===== src/rtl/otter_intr_pkg.sv =====
// ---------------------------------------------------------------------------
// otter_intr_pkg
// Shared types and helpers for the OTTER interrupt controller.
//   intr_state_t   : controller states (IDLE, REQ, SERVICE)
//   DEF_N_SRC      : default number of interrupt sources
//   DEF_SYNC_STAGES: default synchronizer depth per source
//   lowestSetBit() : fixed priority select, bit 0 is the highest priority
// ---------------------------------------------------------------------------
package otter_intr_pkg;

    typedef enum logic [1:0] {
        IDLE    = 2'd0,
        REQ     = 2'd1,
        SERVICE = 2'd2
    } intr_state_t;

    localparam int DEF_N_SRC       = 4;
    localparam int DEF_SYNC_STAGES = 2;

    // Returns the index of the lowest set bit of a 16-bit vector (0 when the
    // vector is empty; callers qualify the result with their own any-set test).
    // Scanning from the top down lets the lowest index overwrite the result last.
    function automatic logic [3:0] lowestSetBit(input logic [15:0] vec);
        logic [3:0] idx;
        idx = 4'd0;
        for (int i = 15; i >= 0; i--) begin
            if (vec[i]) begin
                idx = 4'(i);
            end
        end
        return idx;
    endfunction

endpackage


===== src/rtl/intr_sync_edge.sv =====
// ---------------------------------------------------------------------------
// intr_sync_edge
// Brings one asynchronous interrupt line into the clk domain and emits a
// single-cycle pulse for every rising edge seen on the synchronized level.
// Ports:
//   clk    : system clock
//   RST    : synchronous active-high reset
//   src_i  : raw asynchronous source line
//   edge_o : one-cycle pulse, high for one clock per synchronized rising edge
// ---------------------------------------------------------------------------
module intr_sync_edge #(
    parameter int SYNC_STAGES = 2
) (
    input  logic clk,
    input  logic RST,
    input  logic src_i,
    output logic edge_o
);

    logic [SYNC_STAGES-1:0] sync_q;
    logic                   dly_q;
    logic [SYNC_STAGES:0]   ready_q;

    // Metastability chain: the raw line shifts in at bit 0 and the settled
    // level appears at the top bit. The delay flop keeps the previous settled
    // level so a rising edge can be recognised.
    always_ff @(posedge clk) begin
        if (RST) begin
            sync_q <= '0;
            dly_q  <= 1'b0;
        end else begin
            sync_q <= {sync_q[SYNC_STAGES-2:0], src_i};
            dly_q  <= sync_q[SYNC_STAGES-1];
        end
    end

    // After reset the chain holds zeros that were never sampled from the line.
    // This shift register fills with ones in step with the chain, so edge
    // detection only starts once both the settled level and its delayed copy
    // come from real samples. Without it a line held high through reset would
    // look like a fresh rising edge on release.
    always_ff @(posedge clk) begin
        if (RST) begin
            ready_q <= '0;
        end else begin
            ready_q <= {ready_q[SYNC_STAGES-1:0], 1'b1};
        end
    end

    // A level held high produces exactly one pulse: after the first cycle the
    // delayed copy catches up and the pulse clears.
    always_comb begin
        edge_o = sync_q[SYNC_STAGES-1] & ~dly_q & ready_q[SYNC_STAGES];
    end

endmodule


===== src/rtl/otter_intr_ctrl.sv =====
// ---------------------------------------------------------------------------
// otter_intr_ctrl
// Interrupt controller for the OTTER multicycle control FSM. Latches rising
// edges of N_SRC asynchronous sources as pending bits, masks them with the
// per-source and global enables, requests the highest-priority one and
// captures its index when the control FSM takes the interrupt. Further
// requests are held off until the handler returns with mret.
// Ports:
//   clk        : system clock, all logic on posedge
//   RST        : synchronous active-high reset
//   irq_src    : raw asynchronous source lines (rising-edge events)
//   irq_en     : per-source enables (mie CSR field)
//   mie        : global enable (mstatus.MIE)
//   int_taken  : one-cycle pulse from the control FSM's interrupt state
//   mret       : one-cycle pulse when the handler return executes
//   intr       : level interrupt request to the control FSM
//   int_cause  : index of the source that was taken
//   pending    : pending-event register, readable via CSR
//   in_service : handler active
// ---------------------------------------------------------------------------
module otter_intr_ctrl
    import otter_intr_pkg::*;
#(
    parameter  int N_SRC       = DEF_N_SRC,
    parameter  int SYNC_STAGES = DEF_SYNC_STAGES,
    localparam int CAUSE_W     = (N_SRC > 1) ? $clog2(N_SRC) : 1
) (
    input  logic               clk,
    input  logic               RST,
    input  logic [N_SRC-1:0]   irq_src,
    input  logic [N_SRC-1:0]   irq_en,
    input  logic               mie,
    input  logic               int_taken,
    input  logic               mret,
    output logic               intr,
    output logic [CAUSE_W-1:0] int_cause,
    output logic [N_SRC-1:0]   pending,
    output logic               in_service
);

    intr_state_t        state_q, state_d;
    logic [N_SRC-1:0]   pending_q, pending_d;
    logic [CAUSE_W-1:0] cause_q, cause_d;

    logic [N_SRC-1:0]   srcEdge;
    logic [N_SRC-1:0]   elig;
    logic [15:0]        eligWide;
    logic [3:0]         sel;
    logic               anyElig;
    logic               take;
    logic [N_SRC-1:0]   clrMask;

    // One synchronizer / edge detector per source line.
    for (genvar g = 0; g < N_SRC; g++) begin : g_src
        intr_sync_edge #(
            .SYNC_STAGES (SYNC_STAGES)
        ) u_sync_edge (
            .clk    (clk),
            .RST    (RST),
            .src_i  (irq_src[g]),
            .edge_o (srcEdge[g])
        );
    end

    // Eligibility and priority: only enabled pending events compete, and the
    // lowest index wins. The vector is widened to the helper's fixed width.
    always_comb begin
        elig     = pending_q & irq_en;
        eligWide = '0;
        eligWide[N_SRC-1:0] = elig;
        sel      = lowestSetBit(eligWide);
        anyElig  = |elig;
    end

    // Next-state logic. An int_taken in REQ is accepted only when something is
    // still eligible; that acceptance beats a simultaneous withdraw (mie low).
    // Stray int_taken outside REQ and stray mret outside SERVICE fall through
    // to the hold defaults.
    always_comb begin
        state_d = state_q;
        take    = 1'b0;
        unique case (state_q)
            IDLE: begin
                if (mie && anyElig) begin
                    state_d = REQ;
                end
            end
            REQ: begin
                if (int_taken && anyElig) begin
                    take    = 1'b1;
                    state_d = SERVICE;
                end else if (!mie || !anyElig) begin
                    state_d = IDLE;
                end
            end
            SERVICE: begin
                if (mret) begin
                    state_d = IDLE;
                end
            end
            default: begin
                state_d = IDLE;
            end
        endcase
    end

    // Pending and cause update. The taken source is cleared, but a new edge on
    // that same source in the same cycle sets it again, so set wins. Events are
    // latched regardless of enables so masked interrupts are not lost.
    always_comb begin
        clrMask = '0;
        for (int i = 0; i < N_SRC; i++) begin
            clrMask[i] = take && (sel == 4'(i));
        end
        pending_d = (pending_q & ~clrMask) | srcEdge;
        cause_d   = take ? sel[CAUSE_W-1:0] : cause_q;
    end

    // State registers. Reset discards every event and drops intr on the same
    // edge, whatever state the controller was in.
    always_ff @(posedge clk) begin
        if (RST) begin
            state_q   <= IDLE;
            pending_q <= '0;
            cause_q   <= '0;
        end else begin
            state_q   <= state_d;
            pending_q <= pending_d;
            cause_q   <= cause_d;
        end
    end

    // Outputs are straight decodes of registered state.
    always_comb begin
        intr       = (state_q == REQ);
        in_service = (state_q == SERVICE);
        pending    = pending_q;
        int_cause  = cause_q;
    end

endmodule

===== config.mk =====
export PLATFORM = ihp-sg13g2
export DESIGN_NAME = otter_intr_ctrl
export DESIGN_NICKNAME = d
export VERILOG_FILES = /design/src/rtl/otter_intr_pkg.sv /design/src/rtl/intr_sync_edge.sv /design/src/rtl/otter_intr_ctrl.sv
export SDC_FILE = /design/constraint.sdc
export NUM_CORES = 1
export LEC_CHECK = 0
export BUFFER_PORTS_ARGS = -buffer_cell sg13g2_buf_2
export CORE_AREA = 30 30 93 96
export DETAILED_ROUTE_END_ITERATION = 10
export DIE_AREA = 0 0 123 126
export PLACE_DENSITY = 0.66
export RECOVER_POWER = 100
export REMOVE_ABC_BUFFERS = 1
export SYNTH_ARGS = -nofsm -noshare
export SYNTH_HDL_FRONTEND = slang
export SYNTH_SLANG_ARGS = --single-unit

===== constraint.sdc =====
create_clock -name clk -period 1.8 [get_ports clk]
set_input_delay 0.18 -clock clk [delete_from_list [all_inputs] [get_ports clk]]
set_output_delay 0.18 -clock clk [all_outputs]
set_load 0.02 [all_outputs]

Word level (Yosys, flattened, before mapping)
Index checks and enable logic that the tools add are counted.
{ "classes": {"eq_ne": 8, "n_mux": 15, "bitwise": 16, "reduce_logical": 13} }
{ "ops": {"columns": ["op", "n"], "rows": [
  ["two-way mux 4 bit", 3],
  ["two-way mux 2 bit", 5],
  ["AND 1 bit", 8],
  ["AND 4 bit", 2],
  ["== test 4 x 2 -> 1 bit (second input constant)", 2],
  ["logical AND 1 bit", 6],
  ["two-way mux 1 bit", 6],
  ["case mux 2 bit (3 select lines)", 1],
  ["== test 4 x 1 -> 1 bit (second input constant)", 1],
  ["logical NOT 4 bit", 1],
  ["!= test 2 bit (second input constant)", 2],
  ["inverter 1 bit", 4],
  ["inverter 4 bit", 1],
  ["bitwise OR 4 bit", 1],
  ["OR reduction 4 bit", 1],
  ["!= test 3 x 1 -> 1 bit (second input constant)", 1],
  ["AND reduction 3 bit", 1],
  ["== test 2 x 1 -> 1 bit (second input constant)", 1],
  ["== test 2 bit (second input constant)", 1],
  ["logical NOT 1 bit", 2],
  ["logical NOT 2 bit", 1],
  ["logical OR 1 bit", 1]
]} }
{ "totals": {"register_bits": 32, "in_bits": 13, "wordCells": 71} }

Longest topological paths before layout
Gate-level depths: netlist (run 1).
{ "logic_depth": {"depth_word": 10, "ltp_mapped": 4, "depth_no_buf": 4} }

Modules after synthesis
A second synthesis (run 1) with hierarchy kept.
{ "unflattened": {"hier_cells": 107, "area_unflattened_um2": 2258.8} }
{ "by_module_without_submodules": {"columns": ["module", "n_inst", "cells_per_inst", "area_per_inst_um2", "seq_area_each_um2"], "rows": [
  ["intr_sync_edge", 4, 15, 377.4, 293.9],
  ["otter_intr_ctrl", 1, 47, 749.2, 391.9]
]} }

Worst setup path after synthesis (run 1)
OpenSTA, ideal clock, no wires.
{ "synth_timing": {"kind": "register to register", "from": "reg state_q[0]", "to": "reg pending_q[1], in the netlist pending[1]", "setup_ns": 0.124, "arrival_ns": 0.678, "required_ns": 1.676, "slack_ns": 0.999, "stages_incl_launch_ff": 5, "period_less_slack_ns": 0.801, "cell_sequence": "dfrbpq_1 -> nor2b_1 -> nand4_1 -> a22oi_1 -> nor2_1"} }
{ "synth_via": {"elab_chain_cells": 6} }
{ "synth_rtl": {"columns": ["element", "line_no", "text"], "rows": [
  ["start, declared", "otter_intr_ctrl.sv:41", "intr_state_t state_q, state_d;"],
  ["start signal, assigned", "otter_intr_ctrl.sv:127", "state_q <= state_d;"],
  ["== test 2 x 1 -> 1 bit", null, null],
  ["via intr", "otter_intr_ctrl.sv:35", "output logic intr,"],
  ["two-way mux 1 bit", "otter_intr_ctrl.sv:82", "unique case (state_q)"],
  ["logical AND 1 bit", "otter_intr_ctrl.sv:113", "clrMask[i] = take && (sel == 4'(i));"],
  ["inverter 4 bit", "otter_intr_ctrl.sv:115", "pending_d = (pending_q & ~clrMask) | srcEdge;"],
  ["AND 4 bit", "otter_intr_ctrl.sv:115", null],
  ["bitwise OR 4 bit", "otter_intr_ctrl.sv:115", null],
  ["end signal, assigned", "otter_intr_ctrl.sv:128", "pending_q <= pending_d;"],
  ["end, declared", "otter_intr_ctrl.sv:42", "logic [N_SRC-1:0] pending_q, pending_d;"]
]} }
The timed path passes the listed nets, and every way through them passes these cells.
A chain may end at the register's enable or synchronous reset.

Worst setup path after layout (run 1)
{ "layout_timing": {"from": "reg state_q[0]", "to": "reg pending_q[3], in the netlist pending[3]"} }
{ "layout_via": {"elab_chain_cells": 6} }
{ "layout_rtl": {"columns": ["element", "line_no"], "rows": [
  ["== test 2 x 1 -> 1 bit", "otter_intr_ctrl.sv:82"],
  ["two-way mux 1 bit", "otter_intr_ctrl.sv:82"],
  ["logical AND 1 bit", "otter_intr_ctrl.sv:113"],
  ["inverter 4 bit", "otter_intr_ctrl.sv:115"],
  ["AND 4 bit", "otter_intr_ctrl.sv:115"],
  ["bitwise OR 4 bit", "otter_intr_ctrl.sv:115"]
]} }
No other way between the ends.

==> results of run 1 <==
## final cells by class
type | instances | area [µm²]
clock buffers | 5 | 45.4
inverters | 4 | 21.8
tie cells | 23 | 167
flip-flops and latches | 23 | 1130
fillers | 242 | 1970
repair buffers | 23 | 187
clock inverters | 1 | 5.44
multi-input cells | 50 | 483
## power breakdown
part           switching [mW]  internal (mW)  total [mW]
clock                   0.102         0.0573       0.160
combinational          0.0189         0.0161      0.0350
sequential            0.00331          0.700       0.703
## placed cells by master (no fill, tap or decap)
| cell | Yosys | layout |
|---|---|---|
| a22oi_1 | 3 | 3 |
| o21ai_1 | 4 | 4 |
| nand4_1 | 1 | 1 |
| nor2b_1 | 18 | 18 |
| buf_2 | 0 | 16 |
| nand3_1 | 1 | 1 |
| nor2_1 | 5 | 5 |
| a21oi_1 | 5 | 5 |
| nand2b_1 | 1 | 1 |
| a221oi_1 | 2 | 2 |
| nand3b_1 | 5 | 5 |
| dfrbpq_1 | 23 | 23 |
| tiehi | 1 | 23 |
| mux2_1 | 1 | 1 |
| inv_1 | 4 | 5 |
| buf_1 | 2 | 12 |
| nand2_1 | 4 | 4 |
## final timing paths
check                                                    start                             end  slack, ns  cells past startpoint
worst max-delay path                                state_q[0]                      pending[3]       0.91                      4
worst min-delay path                                irq_src[3]  g_src[3].u_sync_edge.sync_q[0]       0.13                      2
worst max register to register                      state_q[0]                      pending[3]       0.91                      4
worst min register to register  g_src[3].u_sync_edge.sync_q[0]  g_src[3].u_sync_edge.sync_q[1]       0.26                      1
## registers in the layout, summed over array words and instances (netlist names)
name,cells
g_src.u_sync_edge.sync_q,8
state_q,2
int_cause,2
g_src.u_sync_edge.ready_q,3
g_src.u_sync_edge.dly_q,4
pending,4
## through the flow
stage | hold WS (ns) | instance area (µm²) | setup WS [ns]
finish | 0.131 | 2040 | 0.914
floorplan | 0.233 | 1800 | 1.00
global route | 0.111 | 2040 | 0.841
detailed placement | 0.250 | 2000 | 0.904
CTS | 0.112 | 2050 | 0.924
global placement | 0.248 | 2000 | 0.933
## critical path: stages, from the launching register on
cell	delay, ns
dfrbpq_1	0.23
nand3b_1	0.20
nand2b_1	0.15
o21ai_1	0.12
a21oi_1	0.07
## cells by family after synthesis
logic type             synth area share [%]
other                                 0.439
flip-flops                             68.2
multiplexers                           1.10
AO/OA/AOI/OAI                          8.67
buffers and inverters                  2.20
AND/OR/NAND/NOR                        19.4
## per-layer routing
layer / vias to the layer above / routed length [µm]
Metal5: - / 0
Metal2: 265 / 1380
Metal3: 11 / 1410
Metal1: 360 / -
Metal4: 0 / 35
==> impl_metrics.json, run 1 <==
{
  "fp.dieW_um": 123,
  "rsz0062_at_grt": "false",
  "max_slew.worst_pin.slew_ns": 0.195,
  "synth_most_common_cell": "dfrbpq_1",
  "drc": 0,
  "grt_pass1_wl_um": 4390,
  "use_metal4_pct": 0,
  "hold_class": "in -> reg",
  "placed_cells": 123,
  "cts_root_buf": "buf_2",
  "grt_antenna_before_repair": 0,
  "synth_commonest_cells": "23 x dfrbpq_1, 18 x nor2b_1, 5 x a21oi_1, 5 x nand3b_1, 5 x nor2_1",
  "syn_inst": 80,
  "slew-limit-headroom_pct": 92.2,
  "portBuffers": 20,
  "clk_pin_slew_ns": 0.07,
  "num_rows": 17,
  "clk_latency_ns": 0.19,
  "grt_use_metal2_pct": 6.01,
  "cp-start-kind": "register",
  "cts_tree": "built",
  "clock-sinks": 23,
  "cp.arrival_ns": 0.97,
  "final.period_utilization_pct": 49.2,
  "drt-total-wl_um": 2820,
  "diodes": 0,
  "synthTopCellsByArea": "dfrbpq_1 68%, nor2b_1 9.9%, nand3b_1 3.8%",
  "die_y_um": 126,
  "drv_slew": 0,
  "drive_above_1_share_pct": 12.4,
  "ir_worst_vdd_mv": 3.23,
  "gr-total-overflow": 0,
  "globalplace.congestion": 0.531,
  "final_util_pct": 50.8,
  "synthToLayoutAreaGrowth_pct": 23.2,
  "metal3_usage_pct": 4.77,
  "period_minus_slack_ns": 0.886,
  "ys_ff_latch": 23,
  "tns_ns": 0,
  "cts_resized": 0,
  "start_util_pct": 41.2,
  "holdBufCountCts": 0,
  "top_usage_layer": "Metal2",
  "hold_viol": 0,
  "drt_iter0_markers": 23,
  "status": "finished clean",
  "power_density_mw_per_mm2": 441,
  "ant_nets": 0,
  "hpwl_um": 2300,
  "ys_seq_area_share_pct": 68.2,
  "grt_max_degree": 9,
  "ys_warn_count": 1,
  "cts_max_path_buffers": 2,
  "yosys_most_used_dff": "dfrbpq_1",
  "n_tap_cell": 0,
  "nNetsFinal": 143,
  "wl_per_cell_um": 21.9,
  "crit_required_ns": 1.88,
  "grt_pass1_vias": 644,
  "stdcell_count": 129,
  "critPathKind": "reg -> reg",
  "netlist_area_mm2": 0.00165,
  "io_pins": 21,
  "cts_inserted_buffers": 5,
  "setup_viol": 0,
  "cap_violations": 0,
  "syn_area_per_cell_um2": 20.7,
  "max_freq_mhz": 1130,
  "die_area_mm2": 0.0155,
  "grtUsageTotal_pct": 2.66,
  "path_max_fanout": 5,
  "p_leak_nw": 128,
  "synth_top_area_share_pct": 68.2,
  "coreArea_mm2": 0.00401,
  "avgViaCountPerCell": 4.93,
  "via_count": 636,
  "htree_num_levels": 2,
  "cts_setup_buffers": 0,
  "yosys.area.top_type": "dfrbpq_1",
  "cp-end-kind": "register",
  "drv_fanout": 0,
  "drtPass1Iterations": 4,
  "skew_ns": 0.00413,
  "ys_types": 16,
  "p_total_mw": 0.898
}
(Power assumes the default switching activity.)
==> inputs of run 2 (changes only) <==
- PLACE_DENSITY: 0.66 -> 0.69
- clock period: 1.8 -> 0.8 ns (I/O delays scaled with it)
==> run 2 against run 1 <==
Against the previous run: largest cell class unchanged; total power is 120% higher; clock-buffer cell count unchanged; first-iteration DRC count is 26% higher; die area is the same; critical endpoint is now pending[1]; non-clock buffer count grew 11; via count rose by 11%.
==> impl_metrics.json, run 2 (synthesis gave the netlist of run 1 again) <==
{
  "status": "finished clean",
  "fill_cells": 216,
  "globalplace.congestion": 0.528,
  "drv_fanout": 0,
  "avgViaCountPerCell": 5.05,
  "die_y_um": 126,
  "fp.dieW_um": 123,
  "cts_tree": "built",
  "power_density_mw_per_mm2": 921,
  "critPathKind": "reg -> reg",
  "grt_pass1_wl_um": 4670,
  "cp-end-kind": "register",
  "p_sw_share_pct": 13.5,
  "final_area_mm2": 0.00219,
  "portBuffers": 20,
  "htree_num_levels": 2,
  "p_int_mw": 1.74,
  "io_pins": 21,
  "grt_antenna_before_repair": 0,
  "cap_violations": 0,
  "diodes": 0,
  "drive_above_1_share_pct": 23.6,
  "power_frac_clock_pct": 17.4,
  "crit_required_ns": 0.88,
  "cp-start-kind": "register",
  "ir_worst_vdd_mv": 6.29,
  "skew_ns": 0.00418,
  "dpl_cell_area_mm2": 0.00204,
  "top_register": "g_src.u_sync_edge.sync_q",
  "grt_max_degree": 9,
  "drv_slew": 0,
  "start_util_pct": 41.2,
  "rsz0062_at_grt": "true",
  "drtPass1Iterations": 4,
  "p_seq_share_pct": 78.5,
  "cts_root_buf": "buf_2",
  "path_max_fanout": 3,
  "placed_cells": 129,
  "period_minus_slack_ns": 0.795,
  "ant_nets": 0,
  "cp.arrival_ns": 0.87,
  "n_tap_cell": 0,
  "final_util_pct": 54.7,
  "final_cell_mix": "23 x buf_2, 23 x tiehi, 21 x dfrbpq_1",
  "hold_viol": 0,
  "hold_class": "in -> reg",
  "stdcell_count": 140,
  "cts_inserted_buffers": 5,
  "grtUsageTotal_pct": 2.80,
  "max_freq_mhz": 1260,
  "power_frac_comb_pct": 4.1,
  "p_leak_nw": 124,
  "clk_latency_ns": 0.19,
  "wl_per_cell_um": 21.1,
  "largest_register_ffs": 8,
  "reg2reg_depth": 5,
  "hold_depth": 2,
  "synthToLayoutAreaGrowth_pct": 32.6,
  "gr-total-overflow": 0,
  "grt_pass1_vias": 726,
  "drt-total-wl_um": 2960,
  "cts_max_path_buffers": 2,
  "setup_viol": 0,
  "nNetsFinal": 154,
  "hpwl_um": 2380,
  "max_slew.worst_pin.slew_ns": 0.161,
  "slew-limit-headroom_pct": 93.6,
  "coreArea_mm2": 0.00401,
  "final.period_utilization_pct": 99.4,
  "via_count": 707,
  "p_switching_mw": 0.273,
  "drc": 0,
  "clock-sinks": 23,
  "drt_iter0_markers": 29,
  "clk_pin_slew_ns": 0.07,
  "die_area_mm2": 0.0155,
  "num_rows": 17
}
-- run 2: path summary, 6_finish.rpt --
path | from | end | slack, ns
min reg2reg | g_src[0].u_sync_edge.sync_q[0] | g_src[0].u_sync_edge.sync_q[1] | 0.27
max | state_q[0] | pending[1] | 0.005
min | irq_src[2] | g_src[2].u_sync_edge.sync_q[0] | 0.03
max reg2reg | state_q[0] | pending[1] | 0.005
-- run 2: metal layers --
metal   up-vias  wire length (µm)  global-route usage [%]
Metal1      384                 -                       -
Metal2      304              1370                    6.33
Metal3       19              1490                    5.00
Metal4        0                98                       0
Metal5        -                 0                       0
-- run 2: metrics by stage --
stage / hold WS [ns] / setup slack, ns / power (mW) / setup TNS (ns)
final: 0.0333 / 0.00497 / 2.02 / 0
after global routing: 0.00307 / -0.0662 / 2.08 / -0.219
after CTS: 0.0188 / 0.00150 / 2.04 / 0
after detailed placement: 0.234 / -0.0424 / 1.69 / -0.0667
after global placement: 0.233 / 0.0328 / 1.69 / 0
after floorplan: 0.133 / 0.000274 / 1.65 / 0
-- run 2: worst max-delay path: stages, from the launching register on --
cell and delay [ns]:
dfrbpq_2 0.21, buf_2 0.08, nor2b_2 0.12, nand4_1 0.12, a22oi_1 0.10, nor2_1 0.04
-- run 2: repair_timing --
action / 4_1_cts / 5_1_grt
setup endpoints to repair: 6 / 8
setup buffers: 3 / 2
resized for setup: 5 / 8
pin swaps: 2 / 3
hold buffers: 0 / 0
-- run 2: power groups by stage --
stage	logic, mW	registers [mW]	clock network (mW)
3_3_place_gp	0.0776	1.61	0
2_1_floorplan	0.0357	1.61	0
4_1_cts	0.0809	1.58	0.374
3_5_place_dp	0.0799	1.61	0
6_report	0.0830	1.58	0.351
5_1_grt	0.0939	1.58	0.408
-- run 2: layout make-up --
class | instances | area [µm²] | share of cell area, %
Inverter | 4 | 21.8 | 0.993
Multi-Input combinational cell | 50 | 503 | 22.9
Clock inverter | 1 | 5.44 | 0.248
Timing Repair Buffer | 34 | 319 | 14.6
Clock buffer | 5 | 45.4 | 2.07
Sequential cell | 23 | 1130 | 51.6
Tie cell | 23 | 167 | 7.62
==> inputs of run 3 (changes only) <==
- ABC_AREA: default -> 1
- PLACE_DENSITY: 0.69 -> 0.71
==> run 3 against run 2 <==
Against the previous run: clock power shrank 1%; largest cell class unchanged; area after synthesis increased by 3.6%; cell area is 0.99% higher; combinational power shrank 2%; die area did not move; synthesized cell count is 11% higher; critical endpoint is now pending[3]; register-to-register slack better by 0.03 ns; setup slack better by 0.026 ns.
==> impl_metrics.json, run 3 <==
{
  "status": "finished clean",
  "drtPass1Iterations": 4,
  "synthTopCellsByArea": "dfrbpq_1 66%, nor2b_1 8.5%, nand2_1 4.7%",
  "cts_root_buf": "buf_2",
  "start_util_pct": 42.7,
  "coreArea_mm2": 0.00401,
  "gr-total-overflow": 0,
  "die_area_mm2": 0.0155,
  "drt_iter0_markers": 15,
  "yosys_most_used_dff": "dfrbpq_1",
  "portBuffers": 20,
  "cp-end-kind": "register",
  "clk_latency_ns": 0.19,
  "wl_per_cell_um": 20.1,
  "ys_seq_area_share_pct": 65.8,
  "n_tap_cell": 0,
  "final_cell_mix": "23 x tiehi, 21 x buf_2, 18 x dfrbpq_1",
  "holdBufCountCts": 0,
  "grt_pass1_vias": 672,
  "cap_violations": 0,
  "grtUsageTotal_pct": 2.53,
  "ys_warn_count": 1,
  "rsz0062_at_grt": "true",
  "placed_cells": 132,
  "yosys.area.top_type": "dfrbpq_1",
  "syn_inst": 89,
  "hold_viol": 0,
  "top_register": "g_src.u_sync_edge.sync_q",
  "max_slew.worst_pin.slew_ns": 0.155,
  "clk_pin_slew_ns": 0.06,
  "cp.arrival_ns": 0.85,
  "ys_types": 19,
  "period_minus_slack_ns": 0.769,
  "synthToLayoutAreaGrowth_pct": 29.2,
  "dpl_cell_area_mm2": 0.00206,
  "stdcell_count": 143,
  "cts_tree": "built",
  "io_pins": 21,
  "wl_metal3_um": 1340,
  "avgViaCountPerCell": 4.77,
  "drc": 0,
  "hpwl_um": 2260,
  "synth_top_area_share_pct": 65.8,
  "final.period_utilization_pct": 96.1,
  "drv_fanout": 0,
  "die_y_um": 126,
  "htree_num_levels": 2,
  "drt-total-wl_um": 2870,
  "drt-metal2-wl_um": 1480,
  "globalplace.congestion": 0.527,
  "final_area_mm2": 0.00221,
  "diodes": 0,
  "drv_slew": 0,
  "critPathKind": "reg -> reg",
  "syn_area_per_cell_um2": 19.2,
  "clock-sinks": 23,
  "ys_ff_latch": 23,
  "nNetsFinal": 157,
  "setup_viol": 0,
  "path_max_fanout": 4,
  "grt_max_degree": 9,
  "final_util_pct": 55.2,
  "final_common_cell": "tiehi",
  "cts_inserted_buffers": 5,
  "setup_ws_ns": 0.0312,
  "skew_ns": 0.00423,
  "grt_antenna_before_repair": 0,
  "dr_wl_metal4_um": 44,
  "fp.dieW_um": 123,
  "cp-start-kind": "register",
  "ant_nets": 0,
  "num_rows": 17,
  "drive_above_1_share_pct": 30.8,
  "slew-limit-headroom_pct": 93.8,
  "hold_class": "in -> reg",
  "largest_register_ffs": 8,
  "dp_slack_ns": 0.00335,
  "via_count": 682,
  "power_density_mw_per_mm2": 909,
  "max_freq_mhz": 1300,
  "grt_pass1_wl_um": 4130,
  "cts_max_path_buffers": 2,
  "ir_worst_vdd_mv": 9.18,
  "synth_commonest_cells": "23 x dfrbpq_1, 16 x nor2b_1, 11 x nand2_1, 6 x a21oi_1, 6 x nor2_1",
  "p_leak_nw": 122,
  "crit_required_ns": 0.88,
  "netlist_area_mm2": 0.00171,
  "synth_most_common_cell": "dfrbpq_1"
}
==> run 3: cell count changes after synthesis, sizes merged, moves of 2 or more <==
cell / previous run / this run
nor2: 5 / 8
a221oi: 2 / 0
nand2: 4 / 14
nor3: 0 / 2
a22oi: 3 / 1
==> run 3: worst paths after layout <==
kind / from / endpoint / slack (ns) / cells after the start
worst max register to register: pending[0] / pending[3] / 0.03 / 7
worst min register to register: g_src[3].u_sync_edge.sync_q[0] / g_src[3].u_sync_edge.sync_q[1] / 0.27 / 1
worst min-delay path: irq_src[0] / g_src[0].u_sync_edge.sync_q[0] / 0.04 / 2
worst max-delay path: pending[0] / pending[3] / 0.03 / 7
==> run 3: repair_timing <==
item / in CTS / in global routing
gates resized for setup: 4 / 12
cloned: 0 / 0
pin swaps: 0 / 7
setup buffers: 0 / 5
setup endpoints to repair: 4 / 8
hold endpoints to repair: 0 / 0
==> run 3: final cells by class <==
type	count	area, µm²
clock inverters	1	5.44
multi-input cells	58	562
clock buffers	5	45.4
flip-flops and latches	23	1140
repair buffers	28	265
fillers	226	1800
inverters	5	32.7
tie cells	23	167
==> run 3: report_power, final <==
group          internal (mW)  switching, mW  total, mW
registers               1.58        0.00758       1.59
logic                 0.0397         0.0414     0.0812
clock network          0.129          0.217      0.346
==> run 3: critical path: stages, from the launching register on <==
cell and delay, ns:
dfrbpq_2 0.21, nand2_2 0.06, nand2_2 0.07, buf_1 0.09
nor2_2 0.07, nand2_1 0.06, nand2_1 0.04, a21oi_1 0.05
==> run 3: routing by layer <==
layer   track usage [%]  vias to the layer above  part of all wire [%]
Metal3             4.62                       10                    47
Metal1                -                      385                     -
Metal2             5.62                      287                    52
Metal5                0                        -                     0
Metal4                0                        0                   1.5
==> run 3: cell families after synthesis <==
logic type      Yosys count  synth area share (%)
buf+inv                   7                  2.75
other cells               1                 0.424
simple gates             47                  25.1
flops                    23                  65.8
compound gates           11                  5.93
==> run 3: per-stage QoR <==
stage,power (mW),TNS (ns),hold WS (ns)
finish,2.01,0,0.0352
floorplan,1.65,0,0.133
detailed placement,1.69,0,0.237
global route,2.08,-0.179,0.0106
global placement,1.68,0,0.234
CTS,2.03,-0.0119,0.0209
